--- config.mk ---
export PLATFORM = ihp-sg13g2
export DESIGN_NAME = sys_tx_scheduler_flat
export DESIGN_NICKNAME = d
export VERILOG_FILES = /design/src/rtl/sys_ctrl_pkg.sv /design/src/rtl/sys_tx_scheduler_if.sv /design/src/rtl/resp_hold_slot.sv /design/src/rtl/sys_tx_scheduler.sv /design/src/flat_wrapper.sv
export SDC_FILE = /design/constraint.sdc
export NUM_CORES = 1
export LEC_CHECK = 0
export BUFFER_PORTS_ARGS = -buffer_cell sg13g2_buf_2
export CORE_UTILIZATION = 50
export DETAILED_ROUTE_END_ITERATION = 8
export PLACE_DENSITY = 0.74
export REMOVE_ABC_BUFFERS = 1
export SLEW_MARGIN = 20
export SYNTH_ARGS = -nofsm -noshare
export SYNTH_HDL_FRONTEND = slang
export SYNTH_SLANG_ARGS = --single-unit
export TNS_END_PERCENT = 100
--- constraint.sdc ---
create_clock -name clk -period 1.6 [get_ports clk]
set_input_delay 0.24 -clock clk [delete_from_list [all_inputs] [get_ports clk]]
set_output_delay 0.24 -clock clk [all_outputs]
set_load 0.02 [all_outputs]
--- src/rtl/sys_ctrl_pkg.sv ---
// ============================================================================
//  Module  : sys_ctrl_pkg
//  Brief   : Shared types and default widths for the system-controller TX path.
//  Rev     : 1.0  initial release
// ============================================================================
`default_nettype none

package sys_ctrl_pkg;

    localparam int DEF_DATA_WIDTH     = 8;
    localparam int DEF_ALU_WIDTH      = 16;
    localparam int DEF_TIMEOUT_CYCLES = 255;

    typedef enum logic [1:0] {
        IDLE    = 2'd0,
        PRESENT = 2'd1,
        SENDING = 2'd2
    } sched_state_e;

    typedef enum logic {
        SRC_RF  = 1'b0,
        SRC_ALU = 1'b1
    } src_e;

endpackage

`default_nettype wire

--- src/rtl/sys_tx_scheduler_if.sv ---
// ============================================================================
//  Module  : sys_tx_scheduler_if
//  Brief   : Requester strobes, UART TX handshake and status of the TX scheduler.
//  Rev     : 1.0  initial release
// ============================================================================
`default_nettype none

interface sys_tx_scheduler_if
    import sys_ctrl_pkg::*;
#(
    parameter int DATA_WIDTH = DEF_DATA_WIDTH,
    parameter int ALU_WIDTH  = DEF_ALU_WIDTH
);
    logic [DATA_WIDTH-1:0] rd_d;
    logic                  rd_d_vld;
    logic [ALU_WIDTH-1:0]  alu_out;
    logic                  alu_vld;
    logic                  busy;
    logic                  err_clr;
    logic [DATA_WIDTH-1:0] tx_in;
    logic                  tx_vld;
    logic                  ovf_err;
    logic                  tmo_err;
    logic                  sched_busy;

    modport master (
        output rd_d, rd_d_vld, alu_out, alu_vld, busy, err_clr,
        input  tx_in, tx_vld, ovf_err, tmo_err, sched_busy
    );

    modport slave (
        input  rd_d, rd_d_vld, alu_out, alu_vld, busy, err_clr,
        output tx_in, tx_vld, ovf_err, tmo_err, sched_busy
    );
endinterface

`default_nettype wire

--- src/rtl/resp_hold_slot.sv ---
// ============================================================================
//  Module  : resp_hold_slot
//  Brief   : One-deep holding slot with pending flag; flags strobes that find it full.
//  Rev     : 1.0  initial release
// ============================================================================
`default_nettype none

module resp_hold_slot #(
    parameter int WIDTH = 8
) (
    input  logic             clk,
    input  logic             rst,
    input  logic             load,
    input  logic [WIDTH-1:0] din,
    input  logic             grant,
    output logic [WIDTH-1:0] data,
    output logic             pend,
    output logic             overflow
);
    logic [WIDTH-1:0] r_data;
    logic             r_pend;
    logic             w_accept;

    // A slot being granted this cycle is free for a new load on the same edge.
    assign w_accept = load && (!r_pend || grant);

    always_ff @(posedge clk) begin
        if (!rst) begin
            r_data <= '0;
            r_pend <= 1'b0;
        end else begin
            if (w_accept) begin
                r_data <= din;
            end
            if (w_accept) begin
                r_pend <= 1'b1;
            end else if (grant) begin
                r_pend <= 1'b0;
            end
        end
    end

    assign data     = r_data;
    assign pend     = r_pend;
    assign overflow = load && r_pend && !grant;

endmodule

`default_nettype wire

--- src/rtl/sys_tx_scheduler.sv ---
// ============================================================================
//  Module  : sys_tx_scheduler
//  Brief   : Round-robin scheduler of RF bytes / ALU words onto one UART TX.
//            Optional PRESENT timeout enabled by `SYS_TX_SCHED_TIMEOUT_EN.
//  Rev     : 1.0  initial release
// ============================================================================
`default_nettype none

module sys_tx_scheduler
    import sys_ctrl_pkg::*;
#(
    parameter int DATA_WIDTH     = DEF_DATA_WIDTH,
    parameter int ALU_WIDTH      = DEF_ALU_WIDTH,
    parameter int TIMEOUT_CYCLES = DEF_TIMEOUT_CYCLES
) (
    input  logic              clk,
    input  logic              rst,
    sys_tx_scheduler_if.slave bus
);
    logic [DATA_WIDTH-1:0] w_rf_data;
    logic                  w_rf_pend;
    logic                  w_rf_ovf;
    logic [ALU_WIDTH-1:0]  w_alu_data;
    logic                  w_alu_pend;
    logic                  w_alu_ovf;

    sched_state_e          r_state;
    sched_state_e          w_state_nxt;
    src_e                  r_last_grant;
    logic [ALU_WIDTH-1:0]  r_shift;
    logic [1:0]            r_byte_cnt;
    logic                  r_tx_vld;
    logic [DATA_WIDTH-1:0] r_tx_in;
    logic                  r_ovf;

    logic                  w_grant_rf;
    logic                  w_grant_alu;
    logic                  w_tie;
    logic                  w_tx_vld_nxt;
    logic [DATA_WIDTH-1:0] w_tx_in_nxt;
    logic                  w_tmo_abort;

    resp_hold_slot #(.WIDTH(DATA_WIDTH)) u_rf_slot (
        .clk      (clk),
        .rst      (rst),
        .load     (bus.rd_d_vld),
        .din      (bus.rd_d),
        .grant    (w_grant_rf),
        .data     (w_rf_data),
        .pend     (w_rf_pend),
        .overflow (w_rf_ovf)
    );

    resp_hold_slot #(.WIDTH(ALU_WIDTH)) u_alu_slot (
        .clk      (clk),
        .rst      (rst),
        .load     (bus.alu_vld),
        .din      (bus.alu_out),
        .grant    (w_grant_alu),
        .data     (w_alu_data),
        .pend     (w_alu_pend),
        .overflow (w_alu_ovf)
    );

    always_comb begin
        w_state_nxt = r_state;
        w_grant_rf  = 1'b0;
        w_grant_alu = 1'b0;
        w_tie       = w_rf_pend && w_alu_pend;
        case (r_state)
            IDLE: begin
                if (w_rf_pend && (!w_alu_pend || r_last_grant == SRC_ALU)) begin
                    w_grant_rf  = 1'b1;
                    w_state_nxt = PRESENT;
                end else if (w_alu_pend) begin
                    w_grant_alu = 1'b1;
                    w_state_nxt = PRESENT;
                end
            end
            PRESENT: begin
                if (bus.busy) begin
                    w_state_nxt = SENDING;
                end else if (w_tmo_abort) begin
                    w_state_nxt = IDLE;
                end
            end
            SENDING: begin
                if (!bus.busy) begin
                    w_state_nxt = (r_byte_cnt == 2'd2) ? PRESENT : IDLE;
                end
            end
            default: w_state_nxt = IDLE;
        endcase
    end

    // The request goes up one cycle after entering PRESENT from IDLE, but
    // straight away when moving on to the high byte.
    assign w_tx_vld_nxt = (w_state_nxt == PRESENT) && (r_state != IDLE);
    assign w_tx_in_nxt  = (r_state == SENDING) ? r_shift[ALU_WIDTH-1:DATA_WIDTH]
                                               : r_shift[DATA_WIDTH-1:0];

    always_ff @(posedge clk) begin
        if (!rst) begin
            r_state      <= IDLE;
            r_last_grant <= SRC_ALU;
            r_shift      <= '0;
            r_byte_cnt   <= 2'd0;
            r_tx_vld     <= 1'b0;
            r_tx_in      <= '0;
            r_ovf        <= 1'b0;
        end else begin
            r_state <= w_state_nxt;
            if (w_grant_rf) begin
                r_shift    <= {{(ALU_WIDTH-DATA_WIDTH){1'b0}}, w_rf_data};
                r_byte_cnt <= 2'd1;
            end else if (w_grant_alu) begin
                r_shift    <= w_alu_data;
                r_byte_cnt <= 2'd2;
            end else if (r_state == SENDING && !bus.busy) begin
                r_shift    <= r_shift >> DATA_WIDTH;
                r_byte_cnt <= r_byte_cnt - 2'd1;
            end
            // Round-robin pointer only moves when both sources contended.
            if (w_tie && w_grant_rf) begin
                r_last_grant <= SRC_RF;
            end else if (w_tie && w_grant_alu) begin
                r_last_grant <= SRC_ALU;
            end
            r_tx_vld <= w_tx_vld_nxt;
            if (w_tx_vld_nxt) begin
                r_tx_in <= w_tx_in_nxt;
            end
            if (w_rf_ovf || w_alu_ovf) begin
                r_ovf <= 1'b1;
            end else if (bus.err_clr) begin
                r_ovf <= 1'b0;
            end
        end
    end

`ifdef SYS_TX_SCHED_TIMEOUT_EN
    localparam int TMO_W = $clog2(TIMEOUT_CYCLES + 1);

    logic [TMO_W-1:0] r_tmo_cnt;
    logic             r_tmo;

    assign w_tmo_abort = (r_state == PRESENT) && !bus.busy &&
                         (r_tmo_cnt == TMO_W'(TIMEOUT_CYCLES));

    always_ff @(posedge clk) begin
        if (!rst) begin
            r_tmo_cnt <= '0;
            r_tmo     <= 1'b0;
        end else begin
            if (r_state != PRESENT || w_state_nxt != PRESENT) begin
                r_tmo_cnt <= '0;
            end else begin
                r_tmo_cnt <= r_tmo_cnt + 1'b1;
            end
            if (w_tmo_abort) begin
                r_tmo <= 1'b1;
            end else if (bus.err_clr) begin
                r_tmo <= 1'b0;
            end
        end
    end

    assign bus.tmo_err = r_tmo;
`else
    logic w_unused_tmo;

    assign w_unused_tmo = ^TIMEOUT_CYCLES;
    assign w_tmo_abort  = 1'b0;
    assign bus.tmo_err  = 1'b0;
`endif

    assign bus.tx_vld     = r_tx_vld;
    assign bus.tx_in      = r_tx_in;
    assign bus.ovf_err    = r_ovf;
    assign bus.sched_busy = (r_state != IDLE) || w_rf_pend || w_alu_pend;

endmodule

`default_nettype wire

--- src/flat_wrapper.sv ---
// flat-port wrapper written by rule: the top's interface ports become plain ports
module sys_tx_scheduler_flat import sys_ctrl_pkg::*;
#(
    parameter int DATA_WIDTH     = DEF_DATA_WIDTH,
    parameter int ALU_WIDTH      = DEF_ALU_WIDTH,
    parameter int TIMEOUT_CYCLES = DEF_TIMEOUT_CYCLES
)
  (clk, rst, bus_rd_d, bus_rd_d_vld, bus_alu_out, bus_alu_vld, bus_busy, bus_err_clr, bus_tx_in, bus_tx_vld, bus_ovf_err, bus_tmo_err, bus_sched_busy);
  sys_tx_scheduler_if #(.DATA_WIDTH(DATA_WIDTH), .ALU_WIDTH(ALU_WIDTH)) bus_i ();
  input  logic clk;
  input  logic rst;
  input wire logic [$bits(bus_i.rd_d)-1:0] bus_rd_d;
  input wire logic [$bits(bus_i.rd_d_vld)-1:0] bus_rd_d_vld;
  input wire logic [$bits(bus_i.alu_out)-1:0] bus_alu_out;
  input wire logic [$bits(bus_i.alu_vld)-1:0] bus_alu_vld;
  input wire logic [$bits(bus_i.busy)-1:0] bus_busy;
  input wire logic [$bits(bus_i.err_clr)-1:0] bus_err_clr;
  output wire logic [$bits(bus_i.tx_in)-1:0] bus_tx_in;
  output wire logic [$bits(bus_i.tx_vld)-1:0] bus_tx_vld;
  output wire logic [$bits(bus_i.ovf_err)-1:0] bus_ovf_err;
  output wire logic [$bits(bus_i.tmo_err)-1:0] bus_tmo_err;
  output wire logic [$bits(bus_i.sched_busy)-1:0] bus_sched_busy;
  assign bus_i.rd_d = bus_rd_d;
  assign bus_i.rd_d_vld = bus_rd_d_vld;
  assign bus_i.alu_out = bus_alu_out;
  assign bus_i.alu_vld = bus_alu_vld;
  assign bus_i.busy = bus_busy;
  assign bus_i.err_clr = bus_err_clr;
  assign bus_tx_in = bus_i.tx_in;
  assign bus_tx_vld = bus_i.tx_vld;
  assign bus_ovf_err = bus_i.ovf_err;
  assign bus_tmo_err = bus_i.tmo_err;
  assign bus_sched_busy = bus_i.sched_busy;
  sys_tx_scheduler #(.DATA_WIDTH(DATA_WIDTH), .ALU_WIDTH(ALU_WIDTH), .TIMEOUT_CYCLES(TIMEOUT_CYCLES)) u_core (.clk(clk), .rst(rst), .bus(bus_i));
endmodule
==> results of run 1 <==
==> where the power goes <==
part           switching, uW  internal [uW]
sequential              25.5           2030
clock                    422            765
combinational            179            148
==> logic make-up (layout without fill, tap and decap cells) <==
group / after synthesis / after routing
buf+inv: 54 / 123
compound gates: 44 / 44
simple gates: 139 / 139
mux: 32 / 32
flops: 57 / 57
other cells: 2 / 58
xor+xnor: 2 / 2
==> cell type report <==
class,instances,area share [%]
Clock buffer,17,5.78
Clock inverter,7,0.562
Inverter,28,2.25
Multi-Input combinational cell,217,35.4
Sequential cell,57,41.2
Tie cell,58,6.20
Timing Repair Buffer,71,8.69
==> synth_stat cells, drive strengths merged <==
cell,instances,area (um2)
o21ai,9,81.6
and4,9,131
nand2b,4,41.7
and2,50,454
a221oi,2,29.0
tiehi,1,7.26
nor3,3,27.2
dfrbpq,57,2790
tielo,1,7.26
nand3b,2,25.4
a21o,18,229
xor2,1,14.5
or2,1,9.07
buf,26,279
nand3,3,27.2
xnor2,1,14.5
nand4,18,196
mux2,32,581
a21oi,14,138
nor4,1,21.8
nand2,22,167
inv,28,152
nor2b,3,30.8
nor2,23,171
a22oi,1,10.8
==> worst max-delay path by stage <==
stage                           from  slack (ps)             endpoint  cells past startpoint
2_1_floorplan  u_core.u_rf_slot.pend         110    u_core.r_shift[0]                      4
3_3_place_gp       u_core.r_state[1]         400  u_core.bus.tx_in[2]                      6
3_5_place_dp       u_core.r_state[1]         350   u_core.r_shift[10]                      6
4_1_cts            u_core.r_state[1]         330   u_core.r_shift[10]                      6
5_1_grt            u_core.r_state[1]         220   u_core.r_shift[10]                      6
6_report           u_core.r_state[1]         330   u_core.r_shift[10]                      6
==> state kept, by name, indices dropped and copies added (netlist names) <==
signal                  flops
u_core.r_shift             16
u_core.u_alu_slot.data     16
u_core.bus.tx_in            8
u_core.u_rf_slot.data       8
u_core.r_byte_cnt           2
u_core.r_state              2
u_core.bus.ovf_err          1
u_core.bus.tx_vld           1
u_core.r_last_grant         1
u_core.u_alu_slot.pend      1
u_core.u_rf_slot.pend       1
==> layout by cell type (no fill, tap or decap), types with 2 or more instances in the layout <==
cell      instances
dfrbpq_1         57
tiehi            57
and2_1           50
buf_2            41
inv_1            35
mux2_1           32
buf_1            30
nor2_1           22
nand2_1          20
a21o_1           18
nand4_1          18
buf_8            16
a21oi_1          12
and4_1            9
o21ai_1           9
nand2b_1          3
nand3_1           3
nor3_1            3
nand2_2           2
a21oi_2           2
nand3b_1          2
nor2b_1           2
a221oi_1          2
==> critical path: stages (launching register included) <==
cell and delay, ps:
dfrbpq_1 220, nor2_2 150, buf_1 160, buf_1 150
and4_1 270, and2_1 130, a21o_1 70
==> through the flow <==
step	hold WS (ps)	cell area [um2]	utilization (%)	setup slack (ps)
6_report	82.5	6780	62.9	331
5_1_grt	60.5	6780	62.9	224
4_1_cts	66.8	6780	62.9	333
3_5_place_dp	302	6350	59.0	348
3_3_place_gp	299	6350	59.0	403
2_1_floorplan	291	5760	-	105
==> layer usage <==
layer | vias to the layer above | routed length, um
Metal5 | - | 0
Metal4 | 0 | 378
Metal3 | 43 | 4170
Metal2 | 989 | 4880
Metal1 | 1329 | -
==> qor.yml, run 1 <==
htree_levels: 4
r2r-start: "u_core.r_state[1]"
arrival_ps: 1480
yosysSeqAreaShare_pct: 49.5
use_metal4_pct: 0.164
ctsResizeCount: 0
worstHoldPathType: "in -> reg"
setup_viol: 0
grt_pass1_vias: 2477
ys_seq_elements: 57
io_buffers: 40
finalClockSkew_ps: 3.08
clockBufferDepth: 2
startpoint_type: "flip-flop"
setup-tns-final_ps: 0
overflow: 0
cp_max_fo: 8
drt-initial-drc-count: 118
synth-xor-area-share_pct: 0.515
vdd_drop_max_v: 0.00399
drv_cap: 0
hold_buffers: 0
place_inst: 431
critPathRequiredTime_ps: 1810
tightestPinTransition_ps: 319
status: "finished with violations"
root_buffer: "buf_4"
postCtsSetupBuffers: 0
yosysUniqueCellTypes: 33
ys.warnings.count: 1
maxSlewViolCount: 0
synth_cells: 330
core_area_um2: 10800
track_usage_pct: 7.02
post_synth_and_or_nand_nor_area_fraction_pct: 23.1
routedWlPerCell_um: 20.7
r2r_slack_ps: 330
seq_area_um2: 2790
power_density_nw_per_um2: 526
hpwlAfterDp_um: 7400
pin_count: 42
antenna_cells: 0
multi_input_area_um2: 2400
clk_latency_ps: 330
drt-pass1-iter-count: 4
fmax_mhz: 788
p_leak_uw: 0.285
path_clk_slew_ps: 30
wl_um: 9420
globalplace.congestion: 0.480
rr_worst_depth: 6
min_path_cells: 3
antenna_found_initial: 0
synthMuxAreaShare_pct: 10.3
area_growth_pct: 20.3
min_to: "u_core.u_alu_slot.pend"
relSlewSlack_pct: 87.3
tapCellCount: 0
violations: "max-fanout violations"
grt_max_degree: 17
cts_sinks: 57
critPathKind: "reg -> reg"
avgSynthCellArea_um2: 17.1
cts_tree: "built"
worstReg2RegEnd: "u_core.r_shift[10]"
rsz0062_at_grt: "no"
top_usage_layer: "Metal2"
endpoint_kind: "flip-flop"
final_nets: 480
power.total_uw: 3570
cts_inserted_buffers: 17
use_metal2_pct: 18.0
die_h_um: 141
synth_comb_area_leader: "simple AND/OR/NAND/NOR gates"
fp.dieW_um: 141
synth_compound_area_share_pct: 8.66
fillers: 564
grt_use_metal3_pct: 10.8
drive_gt1_share_pct: 14.5
grt_first_pass_wirelength_um: 15200
vias: 2361
finalNonFillerCells: 455
netlist_area_um2: 5640
ant_nets: 0
rows: 27
post-route-period-util_pct: 79.3
hold_start: "bus_alu_vld"
viasPerCell: 5.19
drv_fanout: 1
fin_crit_ps: 1270
drcViolationCount: 0
hold_viol_final: 0
start_util_pct: 52.3
fp.dieArea_um2: 19900
(Power assumes the default switching activity.)
==> inputs of run 2 (changes only) <==
--- a/config.mk
+++ b/config.mk
@@ -8,7 +8,7 @@
 export BUFFER_PORTS_ARGS = -buffer_cell sg13g2_buf_2
 export CORE_UTILIZATION = 50
 export DETAILED_ROUTE_END_ITERATION = 8
-export PLACE_DENSITY = 0.74
+export PLACE_DENSITY = 0.77
 export REMOVE_ABC_BUFFERS = 1
 export SLEW_MARGIN = 20
 export SYNTH_ARGS = -nofsm -noshare
==> constraint.sdc (replaced) <==
create_clock -name clk -period 1.1 [get_ports clk]
set_input_delay 0.165 -clock clk [delete_from_list [all_inputs] [get_ports clk]]
set_output_delay 0.165 -clock clk [all_outputs]
set_load 0.02 [all_outputs]
==> run 2 against run 1 <==
Effect of this change:
- final area increased by 3.6%
- highest routed layer unchanged
- clock power is 44% higher
- largest cell class unchanged
- global-route usage grew 0.34 points
- power is 47% higher
- critical endpoint is now u_core.r_shift[7]
- setup slack worse by 310 ps
- hold slack worse by 48 ps
- register-to-register slack worse by 310 ps
- the flow still finishes with violations (max-fanout violations)
- non-clock buffer count up 14
- final cell count up 3.1%
- combinational power rose by 65%
==> qor.yml, run 2 (synthesized netlist as in run 1, its figures left out) <==
status: "finished with violations"  # unchanged
violations: "max-fanout violations"  # unchanged
wl_um: 10100  # was 9420 um
fp.dieArea_um2: 19900  # unchanged
post-route-period-util_pct: 97.8  # was 79.3%
intPower_uw: 4330  # was 2940 uW
clockBufferDepth: 2  # unchanged
drt-pass1-iter-count: 4  # unchanged
p_switching_uw: 913  # was 626 uW
r2r_slack_ps: 20  # was 330 ps
drt-initial-drc-count: 134  # was 118
viasPerCell: 5.37  # was 5.19
relSlewSlack_pct: 91.5  # was 87.3%
rsz0062_at_grt: "yes"  # was no
place_ws_ps: -43.0  # was 348 ps
final_nets: 494  # was 480
maxSlewViolCount: 0  # unchanged
endpoint_kind: "flip-flop"  # unchanged
routedWlPerCell_um: 21.4  # was 20.7 um
antenna_found_initial: 0  # unchanged
fin_crit_ps: 1080  # was 1270 ps
cp_max_fo: 8  # unchanged
rr_worst_depth: 6  # unchanged
cts_tree: "built"  # unchanged
cp_cell_sequence: "buf_8 > nor2b_1 > a21o_1 > a221oi_1 > buf_2 > a21o_1"  # was nor2_2 > buf_1 > buf_1 > and4_1 > and2_1 > a21o_1
finalClockSkew_ps: 2.51  # was 3.08 ps
clk_latency_ps: 330  # about the same
setup-tns-final_ps: 0  # unchanged
hpwlAfterDp_um: 7690  # was 7400 um
worstHoldPathType: "in -> reg"  # unchanged
tightestPinTransition_ps: 214  # was 319 ps
setup_viol: 0  # unchanged
path_delay_family: "compound AO/OA/AOI/OAI gates"  # was simple AND/OR/NAND/NOR gates
critPathRequiredTime_ps: 1310  # was 1810 ps
start_util_pct: 52.3  # unchanged
seqPwrFrac_pct: 57.1  # was 57.6%
htree_levels: 4  # unchanged
crit_buf_inv: 2  # unchanged
arrival_ps: 1280  # was 1480 ps
rows: 27  # unchanged
drv_cap: 0  # unchanged
fmax_mhz: 930  # was 788 MHz
drv_fanout: 1  # unchanged
root_buffer: "buf_4"  # unchanged
routed-wl-metal4_um: 246  # was 378 um
path_clk_slew_ps: 30  # about the same
cts_sinks: 57  # unchanged
grt_first_pass_wirelength_um: 16100  # was 15,200 um
startpoint_type: "flip-flop"  # unchanged
drcViolationCount: 0  # unchanged
setup_slack_ps: 24.7  # was 331 ps
vias: 2518  # was 2,361
p_leak_uw: 0.269  # was 0.285 uW
wl_metal3_um: 4310  # was 4170 um
drive_gt1_share_pct: 19.4  # was 14.5%
track_usage_pct: 7.36  # was 7.02%
cp_common_cell: "a21o_1"  # was buf_1
highest_layer: "Metal4"  # unchanged
core_area_um2: 10800  # unchanged
area_growth_pct: 24.7  # was 20.3%
fp.dieW_um: 141  # unchanged
power_density_nw_per_um2: 746  # was 526 nW/um2
r2r-start: "u_core.r_state[1]"  # unchanged
cts_inserted_buffers: 17  # unchanged
min_path_cells: 3  # unchanged
min_to: "u_core.u_alu_slot.pend"  # unchanged
tapCellCount: 0  # unchanged
overflow: 0  # unchanged
io_buffers: 40  # unchanged
die_h_um: 141  # unchanged
worstReg2RegEnd: "u_core.r_shift[7]"  # was u_core.r_shift[10]
hold_start: "bus_alu_vld"  # unchanged
critPathKind: "reg -> reg"  # unchanged
pwr-share-comb_pct: 10.3  # was 9.2%
grt_pass1_vias: 2659  # was 2,477
layout_commonest_cell: "tiehi"
grt_max_degree: 17  # unchanged
hold_viol_final: 0  # unchanged
antenna_cells: 0  # unchanged
final_cell_mix: "tiehi (57), dfrbpq_1 (53), buf_2 (51), and2_1 (50), inv_1 (35)"  # was dfrbpq_1 (57), tiehi (57), and2_1 (50), buf_2 (41), inv_1 (35)
vdd_drop_max_v: 0.00691  # was 0.00399 V
slowest_stage: "dfrbpq_2"  # was and4_1
wirelength_metal2_um: 5500  # was 4880 um
ant_nets: 0  # unchanged
p_clk_share_pct: 32.6  # was 33.3%
max_stage_delay_ps: 220  # was 270 ps
globalplace.congestion: 0.499  # was 0.480
switching_share_pct: 17.4  # was 17.6%
pin_count: 42  # unchanged
==> run 2: power groups by stage <==
| stage | sequential (uW) | combinational (uW) | clock [uW] |
|---|---|---|---|
| floorplan | 3020 | 300 | 0 |
| global placement | 3010 | 471 | 0 |
| detailed placement | 3020 | 485 | 0 |
| CTS | 2990 | 510 | 1750 |
| global route | 3000 | 595 | 1860 |
| finish | 2990 | 540 | 1710 |
==> run 2: layer usage <==
layer / vias to the layer above / global-route usage, %
Metal5: - / 0
Metal2: 1112 / 18.9
Metal3: 47 / 11.4
Metal4: 0 / 0
Metal1: 1359 / -
==> run 2: how the worst max path moves through the flow <==
| stage | from | end | slack [ps] | cells past startpoint |
|---|---|---|---|---|
| floorplan | u_core.u_rf_slot.pend | u_core.r_shift[0] | -390 | 4 |
| global placement | u_core.r_state[1] | u_core.r_shift[8] | 40 | 6 |
| detailed placement | u_core.r_state[1] | u_core.r_shift[15] | -40 | 6 |
| CTS | u_core.u_rf_slot.pend | bus_sched_busy | 5 | 5 |
| global route | u_core.u_rf_slot.pend | bus_sched_busy | -20 | 4 |
| finish | u_core.r_state[1] | u_core.r_shift[7] | 20 | 6 |
==> run 2: worst register-to-register path: cells and delay by family (launching register included) <==
kind,cells,stage delay [ps]
AO/OA/AOI/OAI,3,440
buffers and inverters,2,270
flip-flops,1,220
AND/OR/NAND/NOR,1,40
==> run 2: per-stage QoR <==
step	cells	power [uW]	utilization [%]	hold slack (ps)	area [um2]
6_report	469	5240	65.2	35.0	7030
5_1_grt	469	5450	65.2	12.4	7030
4_1_cts	467	5250	64.4	8.12	6950
3_5_place_dp	438	3500	59.7	302	6440
3_3_place_gp	438	3480	59.7	299	6440
2_1_floorplan	360	3320	-	229	5760
==> run 2: layout make-up <==
cell class | count | area, um2
Clock inverter | 7 | 38.1
Sequential cell | 57 | 2800
Timing Repair Buffer | 85 | 820
Tie cell | 58 | 421
Multi-Input combinational cell | 217 | 2410
Inverter | 28 | 152
Fill cell | 571 | 3750
Clock buffer | 17 | 392
==> run 2: timing repair <==
item / in CTS / in global routing
setup endpoints to repair: 15 / 34
hold buffers: 1 / 0
setup buffers: 4 / 3
resized for setup: 9 / 12
pin swaps: 3 / 10
hold endpoints to repair: 1 / 0
==> inputs of run 3 (changes only) <==
--- a/config.mk
+++ b/config.mk
@@ -13,5 +13,6 @@
 export SLEW_MARGIN = 20
 export SYNTH_ARGS = -nofsm -noshare
 export SYNTH_HDL_FRONTEND = slang
+export SYNTH_HIERARCHICAL = 1
 export SYNTH_SLANG_ARGS = --single-unit
 export TNS_END_PERCENT = 100
==> run 3 against run 2 <==
Effect of this change:
- the flow still finishes with violations (max-fanout violations)
- sequential cell count is the same
- sequential power is essentially flat
- register-to-register slack lost 20 ps
- non-clock buffer count grew 1
- critical path depth grew 1
- final area shrank 0.13%
- die area shrank 1.9%
- critical path type unchanged
==> qor.yml, run 3 <==
status: "finished with violations"  # unchanged
violations: "max-fanout violations"  # unchanged
routedWlPerCell_um: 20.4  # was 21.4 um
fin_crit_ps: 1100  # was 1080 ps
slowest_stage: "dfrbpq_2"  # unchanged
place_ws_ps: -18.0  # was -43.0 ps
cts_tree: "built"  # unchanged
die_h_um: 140  # was 141 um
layout_commonest_cell: "and2_1"  # was tiehi
antenna_cells: 0  # unchanged
hold_start: "bus_alu_vld"  # unchanged
ys_seq_elements: 57  # unchanged
synth_most_common_cell: "and2_1"  # was dfrbpq_1
synth_ff_type: "dfrbpq_1"  # unchanged
wl_um: 9260  # was 10,100 um
power_density_nw_per_um2: 741  # was 746 nW/um2
netlist_area_um2: 5500  # was 5640 um2
setup_slack_ps: 2.47  # was 24.7 ps
wl_metal3_um: 3880  # was 4310 um
max_stage_delay_ps: 190  # was 220 ps
root_buffer: "buf_4"  # unchanged
cp_common_cell: "nor2b_2"  # was a21o_1
drv_fanout: 1  # unchanged
min_path_cells: 3  # unchanged
drt-pass1-iter-count: 4  # unchanged
rows: 27  # unchanged
drive_gt1_share_pct: 22.0  # was 19.4%
critPathRequiredTime_ps: 1310  # about the same
pwr-share-comb_pct: 10.0  # was 10.3%
arrival_ps: 1300  # was 1280 ps
finish.utilization_pct: 66.0  # was 65.2%
htree_levels: 4  # unchanged
drcViolationCount: 0  # unchanged
relSlewSlack_pct: 92.3  # was 91.5%
final_cell_mix: "and2_1 (60), tiehi (57), dfrbpq_1 (55), buf_2 (50), mux2_1 (34)"  # was tiehi (57), dfrbpq_1 (53), buf_2 (51), and2_1 (50), inv_1 (35)
endpoint_kind: "flip-flop"  # unchanged
switching_share_pct: 17.0  # was 17.4%
p_switching_uw: 884  # was 913 uW
synth_top_area_share_pct: 50.8  # was 49.5%
synth_cells: 308  # was 330
synthTopCellsByCount: "and2_1 (60), dfrbpq_1 (57), mux2_1 (34), a21oi_1 (21), o21ai_1 (21)"  # was dfrbpq_1 (57), and2_1 (50), mux2_1 (32), inv_1 (28), nor2_1 (22)
critPathKind: "reg -> reg"  # unchanged
intPower_uw: 4320  # was 4330 uW
startpoint_type: "flip-flop"  # unchanged
tightestPinTransition_ps: 193  # was 214 ps
worstReg2RegEnd: "u_core/u_alu_slot/data[12]"  # was u_core.r_shift[7]
min_to: "u_core/u_alu_slot/pend"  # was u_core.u_alu_slot.pend
path_delay_family: "simple AND/OR/NAND/NOR gates"  # was compound AO/OA/AOI/OAI gates
grt_first_pass_wirelength_um: 15000  # was 16,100 um
path_clk_slew_ps: 30  # about the same
hpwlAfterDp_um: 7060  # was 7690 um
post-route-period-util_pct: 99.8  # was 97.8%
cp_max_fo: 6  # was 8
cts_sinks: 57  # unchanged
fmax_mhz: 911  # was 930 MHz
antenna_found_initial: 0  # unchanged
yosysUniqueCellTypes: 32  # was 33
p_leak_uw: 0.269  # about the same
vias: 2385  # was 2,518
clockBufferDepth: 2  # unchanged
fin_area_um2: 7020  # was 7030 um2
pin_count: 42  # unchanged
seqPwrFrac_pct: 57.1  # about the same
io_buffers: 40  # unchanged
area_growth_pct: 27.7  # was 24.7%
drv_cap: 0  # unchanged
clk_latency_ps: 330  # about the same
setup_viol: 0  # unchanged
yosysSeqAreaShare_pct: 50.8  # was 49.5%
fp.dieW_um: 140  # was 141 um
setup-tns-final_ps: 0  # unchanged
track_usage_pct: 6.92  # was 7.36%
power.total_uw: 5200  # was 5240 uW
crit_buf_inv: 2  # unchanged
vdd_drop_max_v: 0.00562  # was 0.00691 V
rsz0062_at_grt: "yes"  # unchanged
r2r-start: "u_core/r_state[1]"  # was u_core.r_state[1]
maxSlewViolCount: 0  # unchanged
start_util_pct: 51.7  # was 52.3%
hold_viol_final: 0  # unchanged
worstHoldPathType: "in -> reg"  # unchanged
fp.dieArea_um2: 19600  # was 19,900 um2
final_nets: 479  # was 494
drt-initial-drc-count: 107  # was 134
overflow: 0  # unchanged
routed-wl-metal4_um: 321  # was 246 um
cp_cell_sequence: "nor2_2 > nand3_1 > inv_4 > nor2b_2 > nor2b_2 > buf_1 > mux2_2"  # was buf_8 > nor2b_1 > a21o_1 > a221oi_1 > buf_2 > a21o_1
ant_nets: 0  # unchanged
cts_inserted_buffers: 17  # unchanged
p_clk_share_pct: 32.9  # was 32.6%
wirelength_metal2_um: 5050  # was 5500 um
globalplace.congestion: 0.473  # was 0.499
viasPerCell: 5.25  # was 5.37
r2r_slack_ps: 2  # was 20 ps
grt_max_degree: 17  # unchanged
synthTopCellsByArea: "dfrbpq_1 (51%), mux2_1 (11%), and2_1 (9.9%)"  # was dfrbpq_1 (50%), mux2_1 (10%), and2_1 (8.0%)
tapCellCount: 0  # unchanged
grt_pass1_vias: 2574  # was 2,659
placedInstanceArea_um2: 6420  # was 6440 um2
ys.warnings.count: 6  # was 1
synth_top_area_cell: "dfrbpq_1"  # unchanged
core_area_um2: 10600  # was 10,800 um2
rr_worst_depth: 7  # was 6
avgSynthCellArea_um2: 17.8  # was 17.1 um2
finalClockSkew_ps: 4.41  # was 2.51 ps
==> run 3: cell count changes in the layout (fill, tap and decap cells not counted), moves of 7 or more <==
cell,previous run,this run
a21o_1,18,1
a21oi_1,12,21
a22oi_1,1,8
and2_1,50,60
and4_1,9,1
inv_1,35,27
nand2_1,19,12
nand3_1,3,12
nand4_1,18,0
nor2_1,21,2
o21ai_1,9,21
==> run 3: worst max-delay path by stage <==
stage                      start                    endpoint  slack, ps  depth (start not counted)
2_1_floorplan  u_core/r_state[0]  u_core/u_alu_slot/data[10]       -440                          6
3_3_place_gp   u_core/r_state[1]         u_core/bus.tx_in[7]         30                          6
3_5_place_dp   u_core/r_state[1]         u_core/bus.tx_in[3]        -20                          6
4_1_cts        u_core/r_state[0]              bus_sched_busy        -10                          3
5_1_grt        u_core/r_state[1]  u_core/u_alu_slot/data[11]        -60                          7
6_report       u_core/r_state[1]  u_core/u_alu_slot/data[12]          2                          7
==> run 3: metrics by stage <==
| stage | instances | hold slack (ps) |
|---|---|---|
| 2_1_floorplan | 344 | 224 |
| 3_3_place_gp | 422 | 288 |
| 3_5_place_dp | 422 | 290 |
| 4_1_cts | 447 | 25.7 |
| 5_1_grt | 454 | 30.5 |
| 6_report | 454 | 55.3 |
==> run 3: power by group through the flow <==
stage | sequential [uW] | combinational (uW) | clock [uW]
floorplan | 2990 | 276 | 0
global placement | 2990 | 458 | 0
detailed placement | 2990 | 469 | 0
CTS | 2970 | 480 | 1740
global route | 2980 | 565 | 1850
finish | 2970 | 519 | 1710
==> run 3: cells by family after synthesis <==
group                  Yosys count  synth area share [%]
multiplexers                    40                  13.4
flip-flops                      57                  50.8
AO/OA/AOI/OAI                   52                  9.00
other                            4                 0.528
buffers and inverters           39                  6.30
AND/OR/NAND/NOR                114                  19.4
XOR/XNOR                         2                 0.528
==> run 3: what timing repair did <==
action | in CTS | in global routing
resized for setup | 4 | 19
pin swaps | 1 | 5
setup buffers | 1 | 7
endpoints found under the setup margin | 18 | 39
hold buffers | 0 | 0
==> run 3: layout make-up <==
cell class                 instances  area (um2)
tie                               58         421
clock buffer                      17         392
fill                             535        3610
inverter                          21         120
sequential                        57        2800
clock inverter                     7        38.1
timing repair buffer              86         913
multi-input combinational        208        2340
==> run 3: worst reg2reg max path, stage delays in order, from the launching register on <==
cell and delay (ps):
dfrbpq_2 190, nor2_2 70, nand3_1 180, inv_4 60, nor2b_2 40, nor2b_2 130, buf_1 130, mux2_2 180
==> run 3: routing by layer <==
metal   vias to the layer above  part of all wire [%]  global-route usage [%]
Metal5                        -                     0                       0
Metal4                        0                   3.5                   0.382
Metal1                     1306                     -                       -
Metal3                       48                    42                    10.7
Metal2                     1031                    55                    17.4
